## config.mk

```make
export PLATFORM = ihp-sg13g2
export DESIGN_NAME = vedic_mult_seq_ctrl_flat
export DESIGN_NICKNAME = d
export VERILOG_FILES = /design/src/rtl/vedic_mult_seq_ctrl_pkg.sv /design/src/rtl/vedic_mult_seq_ctrl_if.sv /design/src/rtl/vedic_mult_seq_ctrl_pp_shift_acc.sv /design/src/rtl/vedic_mult_seq_ctrl.sv /design/src/flat_wrapper.sv
export SDC_FILE = /design/constraint.sdc
export NUM_CORES = 1
export LEC_CHECK = 0
export BUFFER_PORTS_ARGS = -buffer_cell sg13g2_buf_2
export CORE_AREA = 20 20 184 187
export DETAILED_ROUTE_END_ITERATION = 7
export DIE_AREA = 0 0 204 207
export PLACE_DENSITY = 0.75
export SETUP_SLACK_MARGIN = 0.15
export SLEW_MARGIN = 20
export SYNTH_ARGS = -nofsm -noshare
export SYNTH_HDL_FRONTEND = slang
export SYNTH_SLANG_ARGS = --single-unit
```

## constraint.sdc

```tcl
create_clock -name clk -period 2.2 [get_ports clk]
set_clock_uncertainty 0.1 [all_clocks]
set_input_delay 0 -clock clk [delete_from_list [all_inputs] [get_ports clk]]
set_output_delay 0 -clock clk [all_outputs]
set_load 0.01 [all_outputs]
```

## src/rtl/vedic_mult_seq_ctrl_pkg.sv

```systemverilog
// ---------------------------------------------------------------------------
// vedic_pkg
// Shared definitions for the sequenced Vedic multiplier controller:
//   state_e      - controller state encoding (IDLE / CALC / DONE)
//   NUM_STEPS    - number of partial products per full product
//   SEL_A_HI     - per-step select: 1 = feed the high half of A to the core
//   SEL_B_HI     - per-step select: 1 = feed the high half of B to the core
//   step_shift() - per-step left shift applied to the core product
// ---------------------------------------------------------------------------
package vedic_pkg;

   typedef enum logic [1:0] {
      ST_IDLE = 2'd0,
      ST_CALC = 2'd1,
      ST_DONE = 2'd2
   } state_e;

   localparam int unsigned NUM_STEPS = 32'd4;

   // Step order: lo*lo, hi*lo, lo*hi, hi*hi (bit index = step number).
   localparam logic [NUM_STEPS-1:0] SEL_A_HI = 4'b1010;
   localparam logic [NUM_STEPS-1:0] SEL_B_HI = 4'b1100;

   // Shift table {0, HALF, HALF, 2*HALF} indexed by step.
   function automatic int unsigned step_shift(input logic [1:0] step, input int unsigned half);
      int unsigned sh;
      case (step)
         2'd0:       sh = 32'd0;
         2'd1, 2'd2: sh = half;
         2'd3:       sh = 32'd2 * half;
         default:    sh = 32'd0;
      endcase
      return sh;
   endfunction

endpackage

```

## src/rtl/vedic_mult_seq_ctrl_if.sv

```systemverilog
// ---------------------------------------------------------------------------
// vedic_mult_seq_ctrl_if
// Bundles the operand handshake and the shared-core connection.
//   start/a/b        - operand request from the source
//   ready/busy/done  - controller status, done pulses when p updates
//   p                - 2*WIDTH product register
//   mul_a/mul_b      - HALF-bit operands to the shared multiplier core
//   mul_p            - combinational core product
// Modports: slave = the controller, master = source plus multiplier core.
// ---------------------------------------------------------------------------
interface vedic_mult_seq_ctrl_if #(
   parameter int WIDTH = 16
);
   localparam int HALF = WIDTH / 2;

   logic                 start;
   logic [WIDTH-1:0]     a;
   logic [WIDTH-1:0]     b;
   logic                 ready;
   logic                 busy;
   logic                 done;
   logic [2*WIDTH-1:0]   p;
   logic [HALF-1:0]      mul_a;
   logic [HALF-1:0]      mul_b;
   logic [2*HALF-1:0]    mul_p;

   modport slave (
      input  start, a, b, mul_p,
      output ready, busy, done, p, mul_a, mul_b
   );

   modport master (
      output start, a, b, mul_p,
      input  ready, busy, done, p, mul_a, mul_b
   );
endinterface

```

## src/rtl/vedic_mult_seq_ctrl_pp_shift_acc.sv

```systemverilog
// ---------------------------------------------------------------------------
// pp_shift_acc
// Shift-and-add accumulator for the partial products.
//   clk, rst_n - clock, asynchronous active-low reset
//   clear      - zero the accumulator (new product accepted)
//   enable     - add the shifted partial product this cycle
//   step       - current partial-product index, selects the shift
//   mul_p      - partial product from the shared core (WIDTH bits)
//   acc        - 2*WIDTH running sum
// ---------------------------------------------------------------------------
module pp_shift_acc
   import vedic_pkg::*;
#(
   parameter int WIDTH = 16
) (
   input  logic               clk,
   input  logic               rst_n,
   input  logic               clear,
   input  logic               enable,
   input  logic [1:0]         step,
   input  logic [WIDTH-1:0]   mul_p,
   output logic [2*WIDTH-1:0] acc
);
   localparam int unsigned HALF = WIDTH / 2;

   logic [2*WIDTH-1:0] term_s;
   logic [2*WIDTH-1:0] acc_r;

   // Zero-extend the partial product to full width, then apply the step shift.
   always_comb begin
      term_s = {{WIDTH{1'b0}}, mul_p} << step_shift(step, HALF);
   end

   // Accumulator register: clear has priority over accumulate.
   always_ff @(posedge clk or negedge rst_n) begin
      if (!rst_n) begin
         acc_r <= '0;
      end else if (clear) begin
         acc_r <= '0;
      end else if (enable) begin
         acc_r <= acc_r + term_s;
      end else begin
         acc_r <= acc_r;
      end
   end

   assign acc = acc_r;

endmodule

```

## src/rtl/vedic_mult_seq_ctrl.sv

```systemverilog
// ---------------------------------------------------------------------------
// vedic_mult_seq_ctrl
// Computes a WIDTH x WIDTH unsigned product by issuing four HALF x HALF
// partial products, one per cycle, to a shared external multiplier core.
//   clk   - rising-edge clock
//   rst_n - asynchronous active-low reset
//   bus   - slave side of vedic_mult_seq_ctrl_if:
//           start/a/b in, ready/busy/done/p out,
//           mul_a/mul_b to the core, mul_p back from the core
// A start accepted at edge N yields done during the cycle after edge N+4;
// the controller returns to IDLE one cycle later.
// ---------------------------------------------------------------------------
module vedic_mult_seq_ctrl
   import vedic_pkg::*;
#(
   parameter int WIDTH = 16
) (
   input  logic                  clk,
   input  logic                  rst_n,
   vedic_mult_seq_ctrl_if.slave  bus
);
   localparam int HALF = WIDTH / 2;

   state_e               state_r;
   state_e               state_s;
   logic [1:0]           step_r;
   logic [1:0]           step_s;
   logic [WIDTH-1:0]     a_r;
   logic [WIDTH-1:0]     a_s;
   logic [WIDTH-1:0]     b_r;
   logic [WIDTH-1:0]     b_s;
   logic [2*WIDTH-1:0]   p_r;
   logic                 ready_r;
   logic                 busy_r;
   logic                 done_r;
   logic                 clear_s;
   logic                 enable_s;
   logic                 p_load_s;
   logic [HALF-1:0]      mul_a_s;
   logic [HALF-1:0]      mul_b_s;
   logic [2*WIDTH-1:0]   acc_s;
   logic [2*WIDTH-1:0]   p_next_s;

   pp_shift_acc #(
      .WIDTH (WIDTH)
   ) u_acc (
      .clk    (clk),
      .rst_n  (rst_n),
      .clear  (clear_s),
      .enable (enable_s),
      .step   (step_r),
      .mul_p  (bus.mul_p),
      .acc    (acc_s)
   );

   // Next-state, step sequencing and operand capture.
   always_comb begin
      state_s  = state_r;
      step_s   = step_r;
      a_s      = a_r;
      b_s      = b_r;
      clear_s  = 1'b0;
      enable_s = 1'b0;
      p_load_s = 1'b0;
      case (state_r)
         ST_IDLE: begin
            if (bus.start) begin
               state_s = ST_CALC;
               step_s  = 2'd0;
               a_s     = bus.a;
               b_s     = bus.b;
               clear_s = 1'b1;
            end else begin
               state_s = ST_IDLE;
            end
         end
         ST_CALC: begin
            enable_s = 1'b1;
            if (step_r == 2'd3) begin
               // Step counter parks at 3; it restarts only from IDLE.
               state_s  = ST_DONE;
               p_load_s = 1'b1;
            end else begin
               step_s = step_r + 2'd1;
            end
         end
         ST_DONE: begin
            state_s = ST_IDLE;
         end
         default: begin
            state_s = ST_IDLE;
            step_s  = 2'd0;
         end
      endcase
   end

   // Core operand decode: half-select per step, zero outside CALC.
   always_comb begin
      mul_a_s = '0;
      mul_b_s = '0;
      if (state_r == ST_CALC) begin
         mul_a_s = SEL_A_HI[step_r] ? a_r[WIDTH-1:HALF] : a_r[HALF-1:0];
         mul_b_s = SEL_B_HI[step_r] ? b_r[WIDTH-1:HALF] : b_r[HALF-1:0];
      end else begin
         mul_a_s = '0;
         mul_b_s = '0;
      end
   end

   // Last partial product is folded in directly so p is ready on the DONE edge.
   always_comb begin
      p_next_s = acc_s + ({{WIDTH{1'b0}}, bus.mul_p} << WIDTH);
   end

   // State, operand and result registers plus registered status flags.
   always_ff @(posedge clk or negedge rst_n) begin
      if (!rst_n) begin
         state_r <= ST_IDLE;
         step_r  <= 2'd0;
         a_r     <= '0;
         b_r     <= '0;
         p_r     <= '0;
         ready_r <= 1'b1;
         busy_r  <= 1'b0;
         done_r  <= 1'b0;
      end else begin
         state_r <= state_s;
         step_r  <= step_s;
         a_r     <= a_s;
         b_r     <= b_s;
         if (p_load_s) begin
            p_r <= p_next_s;
         end else begin
            p_r <= p_r;
         end
         ready_r <= (state_s == ST_IDLE);
         busy_r  <= (state_s == ST_CALC);
         done_r  <= (state_s == ST_DONE);
      end
   end

   assign bus.ready = ready_r;
   assign bus.busy  = busy_r;
   assign bus.done  = done_r;
   assign bus.p     = p_r;
   assign bus.mul_a = mul_a_s;
   assign bus.mul_b = mul_b_s;

endmodule

```

## src/flat_wrapper.sv

```systemverilog
// flat-port wrapper written by rule: the top's interface ports become plain ports
module vedic_mult_seq_ctrl_flat import vedic_pkg::*;
#(
   parameter int WIDTH = 16
)
  (clk, rst_n, bus_start, bus_a, bus_b, bus_mul_p, bus_ready, bus_busy, bus_done, bus_p, bus_mul_a, bus_mul_b);
  vedic_mult_seq_ctrl_if #(.WIDTH(WIDTH)) bus_i ();
  input  logic clk;
  input  logic rst_n;
  input wire logic [$bits(bus_i.start)-1:0] bus_start;
  input wire logic [$bits(bus_i.a)-1:0] bus_a;
  input wire logic [$bits(bus_i.b)-1:0] bus_b;
  input wire logic [$bits(bus_i.mul_p)-1:0] bus_mul_p;
  output wire logic [$bits(bus_i.ready)-1:0] bus_ready;
  output wire logic [$bits(bus_i.busy)-1:0] bus_busy;
  output wire logic [$bits(bus_i.done)-1:0] bus_done;
  output wire logic [$bits(bus_i.p)-1:0] bus_p;
  output wire logic [$bits(bus_i.mul_a)-1:0] bus_mul_a;
  output wire logic [$bits(bus_i.mul_b)-1:0] bus_mul_b;
  assign bus_i.start = bus_start;
  assign bus_i.a = bus_a;
  assign bus_i.b = bus_b;
  assign bus_i.mul_p = bus_mul_p;
  assign bus_ready = bus_i.ready;
  assign bus_busy = bus_i.busy;
  assign bus_done = bus_i.done;
  assign bus_p = bus_i.p;
  assign bus_mul_a = bus_i.mul_a;
  assign bus_mul_b = bus_i.mul_b;
  vedic_mult_seq_ctrl #(.WIDTH(WIDTH)) u_core (.clk(clk), .rst_n(rst_n), .bus(bus_i));
endmodule
```

==> impl_metrics.py, run 1 <==
metrics = {
    "status": {
        "status": "finished, violations left",
        "violations": "fanout limit, setup timing",
    },
    "timing": {
        "post-route-period-util": 1.20,
        "worst_pin_slew_ns": 0.363,
        "slew_violations": 0,
        "setup_viol": 15,
        "finalCriticalPeriod_ns": 2.64,
        "relSlewSlack": 0.855,
        "rsz0062_at_grt": "true",
        "hold_viol": 0,
        "fmax_mhz": 378,
        "drv_fanout": 1,
        "setup_slack_ns": -0.445,
    },
    "synth": {
        "synthCells": 951,
        "synth_fp_nets": 1002,
        "syn_area_um2": 13200,
        "yosys-top-cells-count": "111 x o21ai_1, 107 x nand2_1, 101 x dfrbpq_1",
        "synth_warnings": 1,
        "synth_top_area_share": 0.374,
        "ys_seq_area_frac": 0.374,
        "synth-seq-cells": 101,
        "synth_cell_type_count": 32,
        "yosysMostFrequentCell": "o21ai_1",
        "synthTopCellsByArea": "dfrbpq_1 37%, o21ai_1 7.6%, mux2_1 5.9%",
        "synth_top_cell_by_area": "dfrbpq_1",
        "syn_area_per_cell_um2": 13.9,
        "synth_top_flop_cell": "dfrbpq_1",
    },
    "clock_network": {
        "cts_tree": "done",
        "cts_buffers": 17,
        "clkLatencyLatePin_ns": 0.31,
        "root_buffer": "buf_8",
        "path_clk_slew_ns": 0.03,
        "htree_levels": 4,
        "clockBufferDepth": 2,
        "clock-sinks": 101,
    },
    "routing": {
        "drtAntennaViolNets": 0,
        "wire_per_inst_um": 24.6,
        "route.detailed.drc": 0,
        "metal2_length_mm": 15.5,
        "via_per_inst": 6.05,
        "drt-pass1-iter-count": 5,
        "route.metal4.wl_mm": 1.86,
        "route.metal3.wl_mm": 14.5,
        "first_iter_violations": 394,
        "wl_mm": 31.9,
        "via_count": 7861,
    },
    "setup_path": {
        "critical_path_class": "reg -> reg",
        "cp-start-kind": "flip-flop",
        "crit_required_ns": 2.28,
        "cp_max_fo": 8,
        "crit_arrival_ns": 2.72,
        "critPathCaptureType": "flip-flop",
    },
    "pwr": {
        "peakVddDrop_uv": 18500,
        "power.internal_uw": 7330,
        "powerDensity_nw_per_um2": 652,
        "p_leak_uw": 0.711,
        "power.share.switching": 0.348,
        "switchingPower_uw": 3920,
        "seq_power_share": 0.357,
        "combPwrFrac": 0.496,
        "clkPwrFrac": 0.147,
        "total_power_uw": 11200,
    },
    "layout": {
        "final_area_um2": 17200,
        "drive_gt1_frac": 0.150,
        "final_cell_count_no_fill": 1300,
        "fin_nets": 1342,
        "area_growth_pct": 30.2,
        "n_antenna_cell": 0,
        "nFillCells": 1324,
    },
    "die": {
        "rows": 43,
        "coreArea_um2": 26600,
        "tap-cell-count": 0,
        "pin_count": 102,
        "die_w_um": 204,
        "die_y_um": 207,
        "start_util": 0.498,
        "dieArea_um2": 42200,
    },
    "placement": {
        "gp_congestion": 0.576,
        "place_area_um2": 15000,
        "numPortBuffers": 101,
        "dpl.cell_count": 1171,
        "hpwl_mm": 23.2,
    },
    "global_routing": {
        "grt_first_pass_wirelength_mm": 47.0,
        "grtUsageTotal": 0.0953,
        "antenna_found_initial": 0,
        "grt_overflow": 0,
        "grt_max_degree": 17,
        "grt_pass1_vias": 7367,
    },
    "hold_path": {
        "hp-class": "in -> reg",
    },
    "run": {
        "drv_cap": 0,
    },
}
## cell families (layout without fill, tap and decap cells)
family | count (synthesis) | in the layout | share of synthesized area
buf+inv | 147 | 496 | 0.0821
mux | 43 | 43 | 0.0589
flops | 101 | 101 | 0.374
compound gates | 260 | 260 | 0.196
xor+xnor | 64 | 64 | 0.0702
simple gates | 336 | 336 | 0.219
## metrics by stage
| stage | hold slack, ns | setup TNS (ns) | setup WS [ns] | util |
|---|---|---|---|---|
| after CTS | 0.00237 | -1.21 | -0.239 | 0.629 |
| after global placement | 0.0880 | -0.804 | -0.190 | 0.563 |
| after global routing | 0.0256 | -5.55 | -0.571 | 0.648 |
| final | 0.0203 | -3.55 | -0.445 | 0.648 |
| after floorplan | -0.00299 | -0.00340 | -0.00340 | - |
| after detailed placement | 0.0892 | -1.53 | -0.291 | 0.563 |
## layer usage
metal | global-route usage | up-vias | share of wire
Metal1 | - | 4035 | -
Metal2 | 0.228 | 3508 | 0.49
Metal3 | 0.159 | 312 | 0.45
Metal4 | 0.00223 | 6 | 0.058
Metal5 | 0 | - | 0.0016
## registers in the layout, indices dropped and copies added, names as in the netlist
name	cells
u_core.step_r	2
u_core.u_acc.acc	32
u_core.a_r	16
u_core.bus.busy	1
u_core.b_r	16
u_core.bus.done	1
u_core.bus.ready	1
u_core.bus.p	32
## cell type report
type / count / area [um2] / share of cell area
Clock buffer: 17 / 749 / 0.0435
Timing Repair Buffer: 417 / 3820 / 0.221
Inverter: 51 / 279 / 0.0162
Clock inverter: 11 / 59.9 / 0.00347
Sequential cell: 101 / 4950 / 0.287
Multi-Input combinational cell: 703 / 7380 / 0.428
## placed cells by master, fill, tap and decap left out, drive strengths merged
master | synthesis | final
buf | 96 | 393
o21ai | 111 | 111
nand2 | 107 | 107
dfrbpq | 101 | 101
a21oi | 74 | 74
inv | 51 | 62
nor2 | 59 | 59
xnor2 | 46 | 46
mux2 | 43 | 43
a22oi | 42 | 42
dlygate4sd3 | 0 | 41
nand3 | 33 | 33
nand2b | 28 | 28
nor3 | 23 | 23
and2 | 19 | 19
a221oi | 19 | 19
xor2 | 18 | 18
a21o | 14 | 14
nor2b | 13 | 13
or2 | 12 | 12
nand4 | 10 | 10
nand3b | 10 | 10
nor4 | 9 | 9
or3 | 7 | 7
or4 | 4 | 4
and4 | 1 | 1
and3 | 1 | 1
## repair_timing
action	CTS	global route
resized for setup	19	43
pin swaps	24	75
hold buffers	40	1
endpoints found under the hold margin	42	1
setup endpoints to repair	18	23
setup buffers	28	32
## worst max-delay path, cell delays in order (launching register included)
cell,delay (ns)
dfrbpq_2,0.22
buf_8,0.09
nor2_2,0.15
buf_1,0.11
a22oi_1,0.14
buf_1,0.11
and2_1,0.08
or4_1,0.21
a21o_1,0.14
a21oi_2,0.10
o21ai_1,0.08
buf_2,0.10
a221oi_1,0.18
nor3_2,0.10
o21ai_1,0.21
or4_1,0.14
nand4_1,0.14
or2_1,0.14
## power groups by stage
stage | sequential (uW) | clock [uW] | combinational (uW)
6_report | 4020 | 1650 | 5570
2_1_floorplan | 3900 | 0 | 3490
4_1_cts | 4010 | 1680 | 5090
3_3_place_gp | 4010 | 0 | 4740
3_5_place_dp | 4020 | 0 | 4860
5_1_grt | 4080 | 1740 | 6080
## worst paths after layout
kind	to	slack, ns	cells past startpoint	from
min in group asynchronous	u_core.a_r[8]	0.19	2	rst_n
min reg2reg	u_core.bus.p[28]	0.18	2	u_core.bus.p[28]
max in group asynchronous	u_core.bus.p[23]	1.12	5	rst_n
min	u_core.bus.p[28]	0.02	4	bus_mul_p[12]
max reg2reg	u_core.u_acc.acc[30]	-0.44	17	u_core.step_r[0]
max	u_core.u_acc.acc[30]	-0.44	17	u_core.step_r[0]
No activity file was read; power rests on OpenSTA's default activity.
==> run 2: changes to the inputs <==
Settings changed: ABC_AREA set to 1, CELL_PAD_IN_SITES_DETAIL_PLACEMENT set to 1, CELL_PAD_IN_SITES_GLOBAL_PLACEMENT set to 2, CORE_AREA 20 20 184 187 to 20 20 203 206, DIE_AREA 0 0 204 207 to 0 0 223 226, PLACE_DENSITY 0.75 to 0.8.
==> run 2 against run 1 <==
Net effect: the run still ends with fanout limit, setup timing unresolved; sequential power down 1%; critical path depth is 21 higher; die area is 19% higher; critical endpoint is now u_core.u_acc.acc[1]; largest cell class unchanged.
==> impl_metrics.py, run 2 <==
metrics = {
    "status": {
        "status": "finished, violations left",
        "violations": "fanout limit, setup timing",
    },
    "setup_path": {
        "crit_path_top_delay_cell": "dfrbpq_2",
        "critical_path_class": "reg -> reg",
        "rr_startpoint": "u_core.step_r[1]",
        "critPathMaxStageDelay_ns": 0.19,
        "rrSetupSlack_ns": -1.10,
        "critPathCapture": "u_core.u_acc.acc[1]",
        "cp-start-kind": "flip-flop",
        "timing.rr.end": "u_core.u_acc.acc[1]",
        "crit_required_ns": 2.26,
        "worst-r2r-cell-count": 38,
        "crit_arrival_ns": 3.36,
        "cp_max_fo": 5,
        "critPathCaptureType": "flip-flop",
        "crit_start": "u_core.step_r[1]",
        "crit_path_frequent_cell": "buf_1",
    },
    "global_routing": {
        "grt_pass1_vias": 6948,
        "grt_overflow": 0,
        "grt_first_pass_wirelength_mm": 47.3,
        "grtUsageTotal": 0.0819,
        "grt_max_degree": 17,
        "antenna_found_initial": 0,
    },
    "timing": {
        "finalCriticalPeriod_ns": 3.30,
        "rsz0062_at_grt": "true",
        "worst_pin_slew_ns": 0.295,
        "setup_viol": 28,
        "post-route-period-util": 1.50,
        "relSlewSlack": 0.882,
        "tns_ns": -15.48,
        "setup_slack_ns": -1.10,
        "fmax_mhz": 303,
        "slew_violations": 0,
        "drv_fanout": 1,
        "hold_viol": 0,
    },
    "synth": {
        "synth_top_area_share": 0.456,
        "synth_warnings": 1,
        "synthTopCellsByArea": "dfrbpq_1 46%, a21oi_1 8.4%, o21ai_1 7.6%",
        "synth_top_cell_by_area": "dfrbpq_1",
        "synth-seq-cells": 101,
        "yosys-top-cells-count": "101 x a21oi_1, 101 x dfrbpq_1, 92 x inv_1, 92 x nand2_1, 91 x o21ai_1",
        "syn_area_um2": 10800,
        "syn_area_per_cell_um2": 14.1,
        "synth_cell_type_count": 26,
        "synthCells": 771,
        "ys_seq_area_frac": 0.456,
        "synth_top_flop_cell": "dfrbpq_1",
        "synth_fp_nets": 822,
    },
    "pwr": {
        "p_leak_uw": 1.04,
        "total_power_uw": 10900,
        "powerDensity_nw_per_um2": 687,
        "peakVddDrop_uv": 15900,
    },
    "layout": {
        "fin_nets": 1317,
        "final_area_um2": 15900,
        "area_growth_pct": 46.9,
        "multi_input_area_um2": 5300,
        "final_common_cell": "buf_1",
        "final_cell_mix": "310 x buf_1, 154 x buf_2, 101 x inv_1, 98 x dfrbpq_1, 91 x o21ai_1",
        "n_antenna_cell": 0,
        "drive_gt1_frac": 0.209,
        "regArea_um2": 4950,
        "nFillCells": 2461,
    },
    "routing": {
        "wl_mm": 32.5,
        "route.detailed.drc": 0,
        "via_per_inst": 5.44,
        "first_iter_violations": 312,
        "via_count": 6942,
        "drt-pass1-iter-count": 4,
        "route.metal4.wl_mm": 1.39,
        "drtAntennaViolNets": 0,
        "wire_per_inst_um": 25.5,
        "metal2_length_mm": 18.8,
        "route.metal3.wl_mm": 12.4,
    },
    "clock_network": {
        "htree_levels": 4,
        "cts_buffers": 17,
        "clockBufferDepth": 2,
        "root_buffer": "buf_8",
        "clock-sinks": 101,
        "clkLatencyLatePin_ns": 0.32,
        "cts_tree": "done",
        "path_clk_slew_ns": 0.03,
    },
    "die": {
        "dieArea_um2": 50400,
        "die_y_um": 226,
        "rows": 48,
        "coreArea_um2": 33100,
        "start_util": 0.328,
        "tap-cell-count": 0,
        "pin_count": 102,
        "die_w_um": 223,
    },
    "placement": {
        "numPortBuffers": 101,
        "gp_congestion": 0.477,
        "hpwl_mm": 21.8,
        "place_area_um2": 12900,
    },
    "hold_path": {
        "hp-class": "in -> reg",
    },
    "run": {
        "drv_cap": 0,
    },
}
## run 2: logic make-up (layout without fill, tap and decap cells)
family | count (synthesis) | after routing | share of synthesized area
AO/OA/AOI/OAI | 215 | 215 | 0.185
multiplexers | 17 | 17 | 0.0284
AND/OR/NAND/NOR | 288 | 288 | 0.220
XOR/XNOR | 26 | 26 | 0.0348
buffers and inverters | 124 | 628 | 0.0764
flip-flops | 101 | 101 | 0.456
## run 2: layer usage
layer | global-route usage | share of wire | vias up
Metal1 | - | - | 3612
Metal5 | 0 | 0 | -
Metal2 | 0.217 | 0.58 | 3142
Metal3 | 0.117 | 0.38 | 186
Metal4 | 0.00310 | 0.043 | 2
## run 2: worst max-delay path: cells and delay by family, from the launching register on
kind                   cells  cell delay [ns]
AO/OA/AOI/OAI              3             0.25
flip-flops                 1             0.19
AND/OR/NAND/NOR            3             0.34
buffers and inverters     32             2.26
## run 2: where the power goes
| group | switching (uW) | internal [uW] |
|---|---|---|
| Combinational | 2950 | 2310 |
| Clock | 592 | 1110 |
| Sequential | 269 | 3710 |
## run 2: how the worst min path moves through the flow
stage | startpoint | to | slack (ns) | cells after the start
floorplan | rst_n | u_core.a_r[0] | -0.003 | 0
global placement | bus_a[5] | u_core.a_r[5] | 0.07 | 3
detailed placement | bus_a[4] | u_core.a_r[4] | 0.07 | 3
CTS | bus_mul_p[13] | u_core.bus.p[30] | 0.01 | 5
global route | bus_mul_p[0] | u_core.bus.p[16] | 0.03 | 6
finish | bus_mul_p[0] | u_core.bus.p[16] | 0.04 | 6
## run 2: cell type report
type                            instances  share of cell area
Clock inverter                         11             0.00376
Timing Repair Buffer                  506               0.273
Clock buffer                           17              0.0470
Inverter                               94              0.0328
Sequential cell                       101               0.311
Multi-Input combinational cell        546               0.333
## run 2: timing repair
action                                  in CTS  in global routing
hold buffers                                36                  2
hold endpoints to repair                    40                  2
setup buffers                              111                 71
resized for setup                           32                 51
pin swaps                                   20                 11
endpoints found under the setup margin      25                 30
## run 2: per-stage QoR
stage	utilization	std cells	setup WS (ns)	hold slack (ns)
finish	0.482	1275	-1.10	0.0401
global route	0.482	1275	-1.31	0.0277
CTS	0.461	1202	-0.512	0.0113
detailed placement	0.390	1027	-0.548	0.0713
global placement	0.390	1027	-0.402	0.0659
floorplan	-	771	-0.436	-0.00299
==> run 3: changes to the inputs <==
Settings changed: CORE_AREA 20 20 203 206 to 20 20 215 218, DIE_AREA 0 0 223 226 to 0 0 235 238, PLACE_DENSITY 0.8 to 0.71, REMOVE_ABC_BUFFERS set to 1.
==> run 3 against run 2 <==
Net effect: sequential power barely moved; worst setup slack got worse by 0.011 ns; first-iteration DRC count is 18% lower; global-route usage shrank 0.61 points; critical path depth fell by 1; combinational power down 4.4%; non-clock buffer count decreased by 26; sequential share of layout area rose by 0.39 points; largest cell class unchanged; total power shrank 2.1%; fmax shrank 0.33%; count of clock-buffer cells in the layout is the same; die area up 11%; the flow still finishes with violations (fanout limit, setup timing); critical endpoint is now u_core.u_acc.acc[3].
==> impl_metrics.py, run 3 (synthesized netlist as in run 2, its figures left out) <==
metrics = {
    "status": {
        "status": "finished, violations left",
        "violations": "fanout limit, setup timing",
    },
    "routing": {
        "via_per_inst": 5.40,
        "wire_per_inst_um": 26.1,
        "drtAntennaViolNets": 0,
        "via_count": 6749,
        "route.metal4.wl_mm": 1.25,
        "wl_mm": 32.6,
        "route.metal3.wl_mm": 12.9,
        "metal2_length_mm": 18.5,
        "route.detailed.drc": 0,
        "first_iter_violations": 257,
        "drt-pass1-iter-count": 4,
    },
    "timing": {
        "finalCriticalPeriod_ns": 3.31,
        "setup_slack_ns": -1.11,
        "rsz0062_at_grt": "true",
        "drv_fanout": 1,
        "post-route-period-util": 1.50,
        "setup_viol": 28,
        "tns_ns": -12.40,
        "fmax_mhz": 302,
        "hold_viol": 0,
        "worst_pin_slew_ns": 0.395,
        "slew_violations": 0,
        "relSlewSlack": 0.843,
    },
    "placement": {
        "dpl.cell_count": 1044,
        "numPortBuffers": 101,
        "gp_congestion": 0.498,
        "hpwl_mm": 22.2,
    },
    "setup_path": {
        "crit_path_frequent_cell": "buf_1",
        "critical_path_class": "reg -> reg",
        "rrSetupSlack_ns": -1.11,
        "crit_path_top_delay_cell": "dfrbpq_2",
        "timing.rr.end": "u_core.u_acc.acc[3]",
        "crit_required_ns": 2.26,
        "cp-start-kind": "flip-flop",
        "critPathCaptureType": "flip-flop",
        "critPathMaxStageDelay_ns": 0.19,
        "rr_startpoint": "u_core.step_r[0]",
        "crit_arrival_ns": 3.37,
        "cp_max_fo": 4,
        "worst-r2r-cell-count": 37,
    },
    "global_routing": {
        "metal3_usage": 0.112,
        "grt_max_degree": 17,
        "grt_pass1_vias": 6982,
        "grtUsageTotal": 0.0757,
        "grt_overflow": 0,
        "grtUsagemetal2": 0.195,
        "gr-usage-metal4": 0.00431,
        "antenna_found_initial": 0,
        "top_usage_layer": "Metal2",
        "grt_first_pass_wirelength_mm": 48.5,
    },
    "pwr": {
        "p_leak_uw": 1.33,
        "powerDensity_nw_per_um2": 682,
        "peakVddDrop_uv": 13700,
    },
    "layout": {
        "final_common_cell": "buf_1",
        "final_core_util": 0.420,
        "drive_gt1_frac": 0.215,
        "fin_nets": 1291,
        "final_cell_count_no_fill": 1249,
        "area_growth_pct": 45.0,
        "n_antenna_cell": 0,
        "final_cell_mix": "266 x buf_1, 171 x buf_2, 101 x inv_1, 100 x dfrbpq_1, 91 x o21ai_1",
    },
    "clock_network": {
        "path_clk_slew_ns": 0.03,
        "cts_buffers": 17,
        "htree_levels": 4,
        "root_buffer": "buf_8",
        "clkLatencyLatePin_ns": 0.31,
        "clockBufferDepth": 2,
        "clock-sinks": 101,
        "cts_tree": "done",
    },
    "die": {
        "rows": 51,
        "die_w_um": 235,
        "tap-cell-count": 0,
        "pin_count": 102,
        "start_util": 0.289,
        "dieArea_um2": 55900,
        "die_y_um": 238,
        "coreArea_um2": 37500,
    },
    "hold_path": {
        "min_to": "u_core.u_acc.acc[31]",
        "hold_start": "bus_mul_p[15]",
        "whs_path_depth": 6,
        "hp-class": "in -> reg",
    },
    "run": {
        "drv_cap": 0,
    },
}
[run 3: worst max path at each step]
stage / startpoint / to / slack (ns)
after CTS: u_core.step_r[1] / u_core.u_acc.acc[31] / -0.56
after global routing: u_core.step_r[0] / u_core.u_acc.acc[3] / -1.21
final: u_core.step_r[0] / u_core.u_acc.acc[3] / -1.11
after floorplan: u_core.bus.busy / u_core.bus.p[0] / -1.08
after global placement: u_core.step_r[0] / u_core.u_acc.acc[30] / -0.47
after detailed placement: u_core.step_r[0] / u_core.u_acc.acc[29] / -0.60
[run 3: per-stage QoR]
step                setup WS, ns  hold WS, ns  cell area (um2)  total power [uW]
floorplan                  -1.08     -0.00299            10500              6420
global placement          -0.472       0.0659            12900              8120
detailed placement        -0.596       0.0697            12900              8210
CTS                       -0.556      0.00740            15300             10400
global route               -1.21       0.0390            15700             11500
finish                     -1.11       0.0219            15700             10700
[run 3: what timing repair did]
action | CTS | global route
hold endpoints to repair | 36 | 0
endpoints found under the setup margin | 25 | 32
pin swaps | 20 | 20
resized for setup | 28 | 85
hold buffers | 36 | 0
setup buffers | 124 | 17
[run 3: worst max-delay path, delay by kind of cell (launching register included)]
kind            cells  cell delay [ns]
buf+inv            31             2.32
simple gates        3             0.35
compound gates      3             0.21
flops               1             0.19
[run 3: power by group]
| part | total, uW | switching [uW] | internal, uW |
|---|---|---|---|
| combinational | 5040 | 2800 | 2240 |
| clock | 1710 | 602 | 1100 |
| sequential | 3970 | 260 | 3710 |
[run 3: final cells by class]
cell class / instances / area (um2)
fill: 2809 / 21700
multi-input combinational: 546 / 5220
sequential: 101 / 4950
timing repair buffer: 480 / 4230
clock buffer: 17 / 749
inverter: 94 / 523
clock inverter: 11 / 59.9
[run 3: layer usage]
metal	share of wire	vias to the layer above
Metal1	-	3559
Metal2	0.57	3054
Metal3	0.40	132
Metal4	0.038	4
Metal5	0.000031	-
